<file path="src/rtl/mem_bus_arbiter.sv">
// rtl/mem_bus_arbiter.sv - two-master memory bus arbiter/sequencer; MEM_ARB_ROUND_ROBIN_EN enables round-robin tie-break
module mem_bus_arbiter #(
  parameter int ADDR_LENGTH  = 32,
  parameter int DATA_LENGTH  = 32,
  parameter int READ_LATENCY = 1
) (
  input  logic                   clk,
  input  logic                   rst,
  input  logic                   m0_req,
  input  logic                   m0_we,
  input  logic [ADDR_LENGTH-1:0] m0_addr,
  input  logic [DATA_LENGTH-1:0] m0_wdata,
  output logic                   m0_gnt,
  output logic                   m0_rvalid,
  output logic [DATA_LENGTH-1:0] m0_rdata,
  input  logic                   m1_req,
  input  logic                   m1_we,
  input  logic [ADDR_LENGTH-1:0] m1_addr,
  input  logic [DATA_LENGTH-1:0] m1_wdata,
  output logic                   m1_gnt,
  output logic                   m1_rvalid,
  output logic [DATA_LENGTH-1:0] m1_rdata,
  output logic                   mem_re,
  output logic                   mem_we,
  output logic [ADDR_LENGTH-1:0] mem_addr,
  output logic [DATA_LENGTH-1:0] mem_wdata,
  input  logic [DATA_LENGTH-1:0] mem_rdata,
  output logic                   busy,
  output logic                   owner
);

  typedef enum logic [1:0] {IDLE, ACCESS, WAIT} state_t;

  localparam logic [2:0] LAT = 3'(READ_LATENCY);

  state_t                 state_q, state_d;
  logic [2:0]             cnt_q, cnt_d;
  logic [ADDR_LENGTH-1:0] addr_q, addr_d;
  logic [DATA_LENGTH-1:0] wdata_q, wdata_d;
  logic [DATA_LENGTH-1:0] rdata_q, rdata_d;
  logic                   we_q, we_d;
  logic                   owner_q, owner_d;
  logic                   last_q, last_d;
  logic [1:0]             gnt_q, gnt_d;
  logic [1:0]             rvalid_q, rvalid_d;
  logic                   mem_re_q, mem_re_d;
  logic                   mem_we_q, mem_we_d;
  logic                   win;
  logic                   win_we;

  // Strobes and grants are computed one cycle early so that every output comes straight from a flop.
  always_comb begin
    state_d  = state_q;
    cnt_d    = cnt_q;
    addr_d   = addr_q;
    wdata_d  = wdata_q;
    rdata_d  = rdata_q;
    we_d     = we_q;
    owner_d  = owner_q;
    last_d   = last_q;
    gnt_d    = 2'b00;
    rvalid_d = 2'b00;
    mem_re_d = 1'b0;
    mem_we_d = 1'b0;
`ifdef MEM_ARB_ROUND_ROBIN_EN
    win = (m0_req && m1_req) ? ~last_q : ~m0_req;
`else
    win = ~m0_req;
`endif
    win_we = win ? m1_we : m0_we;
    case (state_q)
      IDLE: begin
        if (m0_req || m1_req) begin
          addr_d     = win ? m1_addr : m0_addr;
          wdata_d    = win ? m1_wdata : m0_wdata;
          we_d       = win_we;
          owner_d    = win;
          last_d     = win;
          mem_re_d   = ~win_we;
          mem_we_d   = win_we;
          gnt_d[win] = 1'b1;
          state_d    = ACCESS;
        end
      end
      ACCESS: begin
        if (we_q) begin
          state_d = IDLE;
        end else begin
          cnt_d   = LAT;
          state_d = WAIT;
        end
      end
      WAIT: begin
        cnt_d = cnt_q - 3'd1;
        if (cnt_q == 3'd1) begin
          rdata_d           = mem_rdata;
          rvalid_d[owner_q] = 1'b1;
          state_d           = IDLE;
        end
      end
      default: state_d = IDLE;
    endcase
  end

  always_ff @(posedge clk) begin
    if (rst) begin
      state_q  <= IDLE;
      cnt_q    <= 3'd0;
      addr_q   <= '0;
      wdata_q  <= '0;
      rdata_q  <= '0;
      we_q     <= 1'b0;
      owner_q  <= 1'b0;
      last_q   <= 1'b1;
      gnt_q    <= 2'b00;
      rvalid_q <= 2'b00;
      mem_re_q <= 1'b0;
      mem_we_q <= 1'b0;
    end else begin
      state_q  <= state_d;
      cnt_q    <= cnt_d;
      addr_q   <= addr_d;
      wdata_q  <= wdata_d;
      rdata_q  <= rdata_d;
      we_q     <= we_d;
      owner_q  <= owner_d;
      last_q   <= last_d;
      gnt_q    <= gnt_d;
      rvalid_q <= rvalid_d;
      mem_re_q <= mem_re_d;
      mem_we_q <= mem_we_d;
    end
  end

  assign m0_gnt    = gnt_q[0];
  assign m1_gnt    = gnt_q[1];
  assign m0_rvalid = rvalid_q[0];
  assign m1_rvalid = rvalid_q[1];
  assign m0_rdata  = rdata_q;
  assign m1_rdata  = rdata_q;
  assign mem_re    = mem_re_q;
  assign mem_we    = mem_we_q;
  assign mem_addr  = addr_q;
  assign mem_wdata = wdata_q;
  assign busy      = (state_q != IDLE);
  assign owner     = owner_q;

endmodule

</file>
<file path="config.mk">
export PLATFORM = ihp-sg13g2
export DESIGN_NAME = mem_bus_arbiter
export DESIGN_NICKNAME = d
export VERILOG_FILES = /design/src/rtl/mem_bus_arbiter.sv
export SDC_FILE = /design/constraint.sdc
export NUM_CORES = 1
export LEC_CHECK = 0
export BUFFER_PORTS_ARGS = -buffer_cell sg13g2_buf_2
export CAP_MARGIN = 20
export CORE_AREA = 25 25 189 192
export CTS_CLUSTER_SIZE = 8
export DETAILED_ROUTE_END_ITERATION = 16
export DIE_AREA = 0 0 214 217
export GPL_TIMING_DRIVEN = 0
export HOLD_SLACK_MARGIN = 0.02
export PLACE_DENSITY_LB_ADDON = 0.08
export SLEW_MARGIN = 25
export SYNTH_ARGS = -nofsm -noshare
export SYNTH_HDL_FRONTEND = slang
export SYNTH_SLANG_ARGS = --single-unit
</file>
<file path="constraint.sdc">
create_clock -name clk -period 1.3 [get_ports clk]
set_input_delay 0.195 -clock clk [delete_from_list [all_inputs] [get_ports clk]]
set_output_delay 0.195 -clock clk [all_outputs]
set_load 0.02 [all_outputs]
</file>
==> results of run 1 <==
-- Yosys cell counts --
cell and instances:
nor2_2 1, nor4_1 5, and4_1 1, inv_2 1
buf_4 7, a21oi_1 6, nand4_1 65, nor3_1 2
buf_8 9, buf_1 48, buf_2 19, or2_1 1
o21ai_1 67, inv_1 71, nand2b_2 1, and3_1 3
nor2b_1 65, mux2_1 98, dfrbpq_1 109, a21o_1 2
nand2_1 1, nand2b_1 1, tiehi 1, nor2_1 3
and2_1 1
-- kinds of logic after synthesis --
family                 count (synthesis)
muxes                                 98
AOI/OAI and AO/OA                     75
DFF                                  109
and+or+nand+nor                      150
buffers and inverters                155
other                                  1
-- placed cells by master (no fill, tap or decap), types with 2 or more instances in the layout --
cell / netlist / routed
nor2b_1: 65 / 65
tiehi: 1 / 109
buf_4: 7 / 10
buf_1: 48 / 78
inv_1: 71 / 73
and3_1: 3 / 3
inv_2: 1 / 2
nor2_1: 3 / 3
mux2_1: 98 / 98
buf_8: 9 / 11
dfrbpq_1: 109 / 109
buf_16: 0 / 16
nor4_1: 5 / 5
nor3_1: 2 / 2
nand4_1: 65 / 65
o21ai_1: 67 / 67
a21o_1: 2 / 2
a21oi_1: 6 / 6
buf_2: 19 / 331
-- per-layer routing --
metal | routed length, um | up-vias | GRT usage | share of wire
Metal1 | - | 2896 | - | -
Metal2 | 15530 | 2276 | 0.1973 | 0.53
Metal3 | 13400 | 49 | 0.1364 | 0.46
Metal4 | 358 | 0 | 0.001580 | 0.012
Metal5 | 0 | - | 0 | 0
-- where the power goes --
| group | internal (uW) | total, uW | switching [uW] |
|---|---|---|---|
| registers | 4870 | 4960 | 87.2 |
| logic | 641 | 1360 | 718 |
| clock network | 1850 | 2800 | 949 |
| total | 7370 | 9120 | 1750 |
-- flip-flops by register name (all words and copies together), names as in the netlist --
register / count
state_q: 2
gnt_q: 2
mem_wdata: 32
owner: 1
m0_rdata: 32
mem_re: 1
we_q: 1
cnt_q: 3
mem_we: 1
rvalid_q: 2
mem_addr: 32
-- path summary, 6_finish.rpt --
check                       startpoint                         to  slack [ns]  cells after the start
max            state_q[0]$_SDFFE_PP0P_  m0_rdata[16]$_SDFFE_PP0P_        0.09                      6
min                                rst    state_q[0]$_SDFFE_PP0P_        0.06                      2
max reg2reg    state_q[0]$_SDFFE_PP0P_  m0_rdata[16]$_SDFFE_PP0P_        0.09                      6
min reg2reg  mem_addr[28]$_SDFFE_PP0P_  mem_addr[28]$_SDFFE_PP0P_        0.29                      2
-- critical path, delay by kind of cell, from the launching register on --
family,cells,cell delay [ns]
buf+inv,3,0.43
flops,1,0.22
mux,1,0.19
simple gates,2,0.26
-- per-stage QoR --
| step | hold WS (ns) | TNS [ns] | area, sq um |
|---|---|---|---|
| floorplan | 0.2841 | 0 | 11330 |
| global placement | 0.2866 | 0 | 14040 |
| detailed placement | 0.2892 | -23.87 | 14380 |
| CTS | 0.02011 | 0 | 15180 |
| global route | 0.03574 | 0 | 15210 |
| finish | 0.05522 | 0 | 15210 |
-- what timing repair did --
action | 4_1_cts | 5_1_grt
setup buffers | 1 | 0
setup endpoints to repair | 77 | 62
pin swaps | 1 | 0
gates resized for setup | 13 | 10
hold buffers | 0 | 0
-- layout make-up --
| cell class | count | area (sq um) |
|---|---|---|
| Clock inverter | 3 | 16.33 |
| Clock buffer | 17 | 749.3 |
| Tie cell | 109 | 791.1 |
| Multi-Input combinational cell | 323 | 3970 |
| Sequential cell | 109 | 5340 |
| Fill cell | 1489 | 11310 |
| Timing Repair Buffer | 346 | 3108 |
| Inverter | 72 | 395.5 |
| Buffer | 83 | 841.9 |
==> summary.md, run 1 <==
| Metric | Value |
|---|---|
| Outcome | finished, violations left |
| Failing checks | max-fanout violations |
| Final core utilization | 0.5735 |
| Vias per cell | 4.916 |
| Worst-Skew Late Latency | 0.30 ns |
| CP max FO | 8 |
| Most area-consuming cells after synthesis | dfrbpq_1 51%, mux2_1 17%, nand4_1 6.7% |
| Tap cells | 0 |
| Fmax | 824.0 MHz |
| Share of cells above drive strength 1 | 0.3503 |
| Pin count of the biggest net entering global routing | 17 |
| First-pass GRT wire length | 42210 um |
| First-pass iteration count of the detailed router | 4 |
| Final wirelength | 29300 um |
| Layout area overhead | 44.25% |
| CP max stage cell | dfrbpq_1 |
| NumNets Final | 1227 |
| CTS buffer count | 17 |
| PortBufs | 299 |
| Iteration-0 DRC Markers | 252 |
| WL/cell | 27.59 um |
| GR Overflow Total | 0 |
| PnR worst setup slack | 0.08634 ns |
| Register area share after synthesis | 0.5064 |
| Post-DP HPWL | 25050 um |
| Clk pin slew, worst setup/hold paths | 0.03 ns |
| Type of the tightest min-delay check | in2reg |
| Leak Pwr | 0.8035 uW |
| Bufs on Longest Clock Path | 2 |
| CTS tree | built |
| Number of top-level pins | 302 |
| Max-fanout violation count | 1 |
| Relative slew margins | 0.9082 |
| GR Util All Layers | 0.08239 |
| Mux contribution to synthesized area | 0.1686 |
| Hold Fails Final Rpt | 0 |
| Die area | 46440 sq um |
| Crit-path max cell delay | 0.22 ns |
| Die Ht | 217 um |
| Inst Count DP | 1041 |
| RSZ-0062 raised after global routing | false |
| Worst Skew | 0.009720 ns |
| Pre-CTS setup slack | -0.5013 ns |
| CTS H-tree depth | 4 |
| Startpoint types | flop |
| Crit path DAT | 1.40 ns |
| Setup violations, final | 0 |
| Top-area cell type share of the netlist area | 0.5064 |
| DRC Markers | 0 |
| Compound-cell area share of the yosys netlist | 0.06521 |
| Worst vdd ir | 15430 uV |
| Die Span X | 214 um |
| Final Slew Violations | 0 |
| ANT nets after route | 0 |
| CP required | 1.48 ns |
| Mean area per synthesized cell | 17.93 sq um |
| Power after layout | 9120 uW |
| Synth cell types | 25 |
| Sink Count | 109 |
| Antenna Diode Count | 0 |
| Max-cap violations | 0 |
| Worst slew pin tran | 0.2301 ns |
| CTS Root Cell | buf_8 |
| Final Critical Period | 1.214 ns |
| Synth Instances | 588 |
| Post-synthesis simple-gate area fraction | 0.1426 |
| Cell Chain, Critical Path | nand2b_2 > nor4_1 > buf_4 > buf_8 > buf_2 > mux2_1 |
| Area leader, netlist | dfrbpq_1 |
| Final cell count without fillers | 1062 |
| Core ar. | 26530 sq um |
| Final worst path period share | 0.9336 |
| Syn. warnings | 1 |
| Vias in the first global route | 5721 |
| Total number of vias | 5221 |
| Setup Crit Path Kind | reg2reg |
| Syn Std Cell Area | 10550 sq um |
| Xor and xnor fraction of the mapped netlist area | 0 |
| Main combinational cell family by area after synthesis | multiplexers |
| GP Congestion | 0.6054 |
| Site Rows | 43 |
| Initial antenna violation count | 0 |
| Initial Utilization | 0.3975 |
| Pwr Density | 599.5 nW/um^2 |
| Endpoint class of the critical path | flop |
| Synth Register Bits | 109 |
Note: power is estimated with default switching activity, not from simulation.
==> run 2, diff against run 1 <==
ABC_AREA = 1   (was unset)
CORE_AREA = 25 25 176 179   (was 25 25 189 192)
DIE_AREA = 0 0 201 204   (was 0 0 214 217)
==> run 2 against run 1 <==
Effect of this change: the flow still finishes with violations (max-fanout violations); combinational power increased by 15%; die area down 12%; design area rose by 2.5%; sequential cell count did not move; largest cell class unchanged; largest power group unchanged.
==> summary.md, run 2 <==
| Metric | Value |
|---|---|
| Top-area cell type share of the netlist area | 0.4881 (-0.01823) |
| Most common cell after layout, fill and taps aside | buf_2 |
| CP max FO | 8 (unchanged) |
| Final Slew Violations | 0 (unchanged) |
| Syn Std Cell Area | 10940 sq um (+3.7%) |
| DRC Markers | 0 (unchanged) |
| Total number of vias | 5714 (+9.4%) |
| Power after layout | 9376 uW (+2.8%) |
| Syn. warnings | 1 (unchanged) |
| Sink Count | 109 (unchanged) |
| GR Overflow Total | 0 (unchanged) |
| NumNets Final | 1360 (+11%) |
| Reg-to-reg slack, setup | 0.11 ns (+0.02 ns) |
| Worst vdd ir | 16780 uV (+8.7%) |
| Bufs on Longest Clock Path | 2 (unchanged) |
| Top-count cell post-synth | nand2b_1 |
| Startpoint types | flop |
| WL/cell | 25.16 um (-8.8%) |
| Relative slew margins | 0.9026 (-0.005578) |
| Synth Instances | 719 (+22%) |
| Worst-Skew Late Latency | 0.30 ns (about the same) |
| Setup violations, final | 0 (unchanged) |
| Tap cells | 0 (unchanged) |
| Die Ht | 204 um (-6.0%) |
| Cells on worst reg2reg path | 9 (+3) |
| Seq pwr share | 0.535 (-0.009) |
| Synth Register Bits | 109 (unchanged) |
| Initial Utilization | 0.4815 (+0.08401) |
| Max-fanout violation count | 1 (unchanged) |
| Max-cap violations | 0 (unchanged) |
| Pin count of the biggest net entering global routing | 17 (unchanged) |
| Endpoint class of the critical path | flop |
| Synth cell types | 25 (unchanged) |
| Vias in the first global route | 6134 (+7.2%) |
| Final worst path period share | 0.9150 (-0.01855) |
| Mean area per synthesized cell | 15.21 sq um (-15%) |
| Part of the power in the clock network | 0.299 (-0.008) |
| Failing checks | max-fanout violations |
| Worst hold endpoint | cnt_q[1]$_SDFFE_PP0P_ |
| Outcome | finished, violations left |
| Worst Skew | 0.003235 ns (-0.006485 ns) |
| Post-DP HPWL | 25810 um (+3.0%) |
| Layout area overhead | 42.54% |
| Worst r2r dst | mem_addr[25]$_SDFFE_PP0P_ |
| Synth cell count leaders | 141 x nand2b_1, 109 x dfrbpq_1, 100 x nand3_1 |
| Core ar. | 22720 sq um (-14%) |
| Hold Fails Final Rpt | 0 (unchanged) |
| Most area-consuming cells after synthesis | dfrbpq_1 49%, nand2b_1 12%, nand3_1 8.3% |
| Cells on Worst Hold Path | 2 (unchanged) |
| Reg2reg start | state_q[1]$_SDFFE_PP0P_ |
| Vias per cell | 4.782 (-2.7%) |
| Setup Crit Path Kind | reg2reg |
| PnR worst setup slack | 0.1105 ns (+0.02411 ns) |
| CTS tree | built |
| Hold_sp | rst |
| CTS Root Cell | buf_8 |
| Iteration-0 DRC Markers | 287 (+14%) |
| Internal | 7506 uW (+1.9%) |
| Leak Pwr | 0.5501 uW (-32%) |
| GR Util All Layers | 0.09666 (+0.01427) |
| Initial antenna violation count | 0 (unchanged) |
| Register area share after synthesis | 0.4881 (-0.01823) |
| PortBufs | 299 (unchanged) |
| Switching share of total power | 0.1994 (+0.007052) |
| Number of top-level pins | 302 (unchanged) |
| Site Rows | 40 (-7.0%) |
| Top FF cell, synth | dfrbpq_1 |
| WHS | 0.06784 ns (+0.01262 ns) |
| Crit path DAT | 1.37 ns (-0.03 ns) |
| Area leader, netlist | dfrbpq_1 |
| Antenna Diode Count | 0 (unchanged) |
| Combinational power share | 0.166 (+0.017) |
| Main combinational cell family by area after synthesis | simple AND/OR/NAND/NOR gates |
| First-pass GRT wire length | 43860 um (+3.9%) |
| Final Critical Period | 1.190 ns (-0.02411 ns) |
| Type of the tightest min-delay check | in2reg |
| First-pass iteration count of the detailed router | 5 (+1) |
| Commonest cells after routing, fill and taps aside | 323 x buf_2, 141 x nand2b_1, 109 x dfrbpq_1, 109 x tiehi, 100 x nand3_1 |
| Share of cells above drive strength 1 | 0.3448 (-0.005513) |
| Pre-CTS setup slack | -0.2559 ns (+0.2454 ns) |
| Post-synthesis simple-gate area fraction | 0.3399 (+0.1972) |
| Clk pin slew, worst setup/hold paths | 0.03 ns (about the same) |
| GP Congestion | 0.6066 (+0.20%) |
| Compound-cell area share of the yosys netlist | 0.05722 (-0.007986) |
| Crit path from | state_q[1]$_SDFFE_PP0P_ |
| Fmax | 840.7 MHz (+2.0%) |
| RSZ-0062 raised after global routing | false |
| CTS buffer count | 17 (unchanged) |
| Mux contribution to synthesized area | 0.001659 (-0.1670) |
| Net Switching | 1869 uW (+6.6%) |
| Die area | 41000 sq um (-12%) |
| Xor and xnor fraction of the mapped netlist area | 0.001327 (+0.001327) |
| CTS H-tree depth | 4 (unchanged) |
| Final core utilization | 0.6864 (+0.1130) |
| Die Span X | 201 um (-6.1%) |
| Worst slew pin tran | 0.2441 ns (+0.01399 ns) |
| Pwr Density | 601.3 nW/um^2 (+0.29%) |
| Post-CTS Setup Inserts | 0 (-1) |
| ANT nets after route | 0 (unchanged) |
| CP required | 1.48 ns (about the same) |
| Final wirelength | 30060 um (+2.6%) |
==> run 2: changes by cell type in the layout (fill, tap and decap cells not counted), moves of 5 or more <==
| cell | previous run | this run |
|---|---|---|
| mux2_1 | 98 | 1 |
| buf_1 | 78 | 86 |
| nand2_1 | 1 | 84 |
| nor4_1 | 5 | 0 |
| nand4_1 | 65 | 0 |
| nand2b_1 | 1 | 141 |
| nand2b_2 | 1 | 20 |
| inv_1 | 73 | 43 |
| buf_2 | 331 | 323 |
| nand2_2 | 0 | 22 |
| nor2b_1 | 65 | 32 |
| nand3_1 | 0 | 100 |
==> run 2: cell families (layout without fill, tap and decap cells) <==
logic type                Yosys count  count (layout)
AOI/OAI and AO/OA                  69              69
DFF                               109             109
other                               1             109
and+or+nand+nor                   410             410
buffers and inverters             128             496
xor gates and xnor gates            1               1
muxes                               1               1
==> run 2: power groups by stage <==
| stage | sequential, uW | clock, uW | combinational, uW |
|---|---|---|---|
| final | 5020 | 2800 | 1560 |
| after global routing | 5040 | 2950 | 1700 |
| after CTS | 5020 | 2850 | 1560 |
| after detailed placement | 5060 | 0 | 1550 |
| after global placement | 5050 | 0 | 1480 |
| after floorplan | 5190 | 0 | 750 |
==> run 2: what timing repair did <==
| item | in CTS | in global routing |
|---|---|---|
| gates resized for setup | 5 | 7 |
| hold buffers | 0 | 0 |
| endpoints found under the setup margin | 33 | 56 |
==> run 2: routing by layer <==
metal | wire length [um] | GRT usage | vias up
Metal1 | - | - | 3173
Metal2 | 15740 | 0.2303 | 2476
Metal3 | 13880 | 0.1614 | 65
Metal4 | 438 | 0.001386 | 0
Metal5 | 0 | 0 | -
==> run 2: worst max-delay path by stage <==
stage | to | slack [ns] | cells past startpoint
5_1_grt | mem_addr[29]$_SDFFE_PP0P_ | 0.002 | 9
3_3_place_gp | mem_wdata[3]$_SDFFE_PP0P_ | 0.30 | 6
4_1_cts | mem_addr[25]$_SDFFE_PP0P_ | 0.007 | 9
3_5_place_dp | mem_addr[25]$_SDFFE_PP0P_ | -0.26 | 11
2_1_floorplan | mem_addr[17]$_SDFFE_PP0P_ | 0.38 | 9
6_report | mem_addr[25]$_SDFFE_PP0P_ | 0.11 | 9
==> run 2: worst max-delay path: stages, from the launching register on <==
cell and delay, ns:
dfrbpq_1 0.20, nor2_2 0.06, o21ai_1 0.05, buf_4 0.12
buf_8 0.07, buf_2 0.16, buf_8 0.12, buf_2 0.12
nand3_1 0.11, nand2_2 0.05
==> run 2: through the flow <==
stage | cell area (sq um) | TNS [ns] | cells
3_3_place_gp | 14440 | 0 | 1126
3_5_place_dp | 14790 | -6.978 | 1175
6_report | 15590 | 0 | 1195
4_1_cts | 15570 | 0 | 1195
2_1_floorplan | 11720 | 0 | 827
5_1_grt | 15590 | 0 | 1195
==> run 2: final cells by class <==
| type | count | area (sq um) |
|---|---|---|
| sequential | 109 | 5340 |
| inverter | 43 | 243.1 |
| clock inverter | 3 | 16.33 |
| tie | 109 | 791.1 |
| multi-input combinational | 481 | 4376 |
| clock buffer | 17 | 749.3 |
| fill | 1206 | 7123 |
| timing repair buffer | 348 | 3104 |
| buffer | 85 | 972.5 |
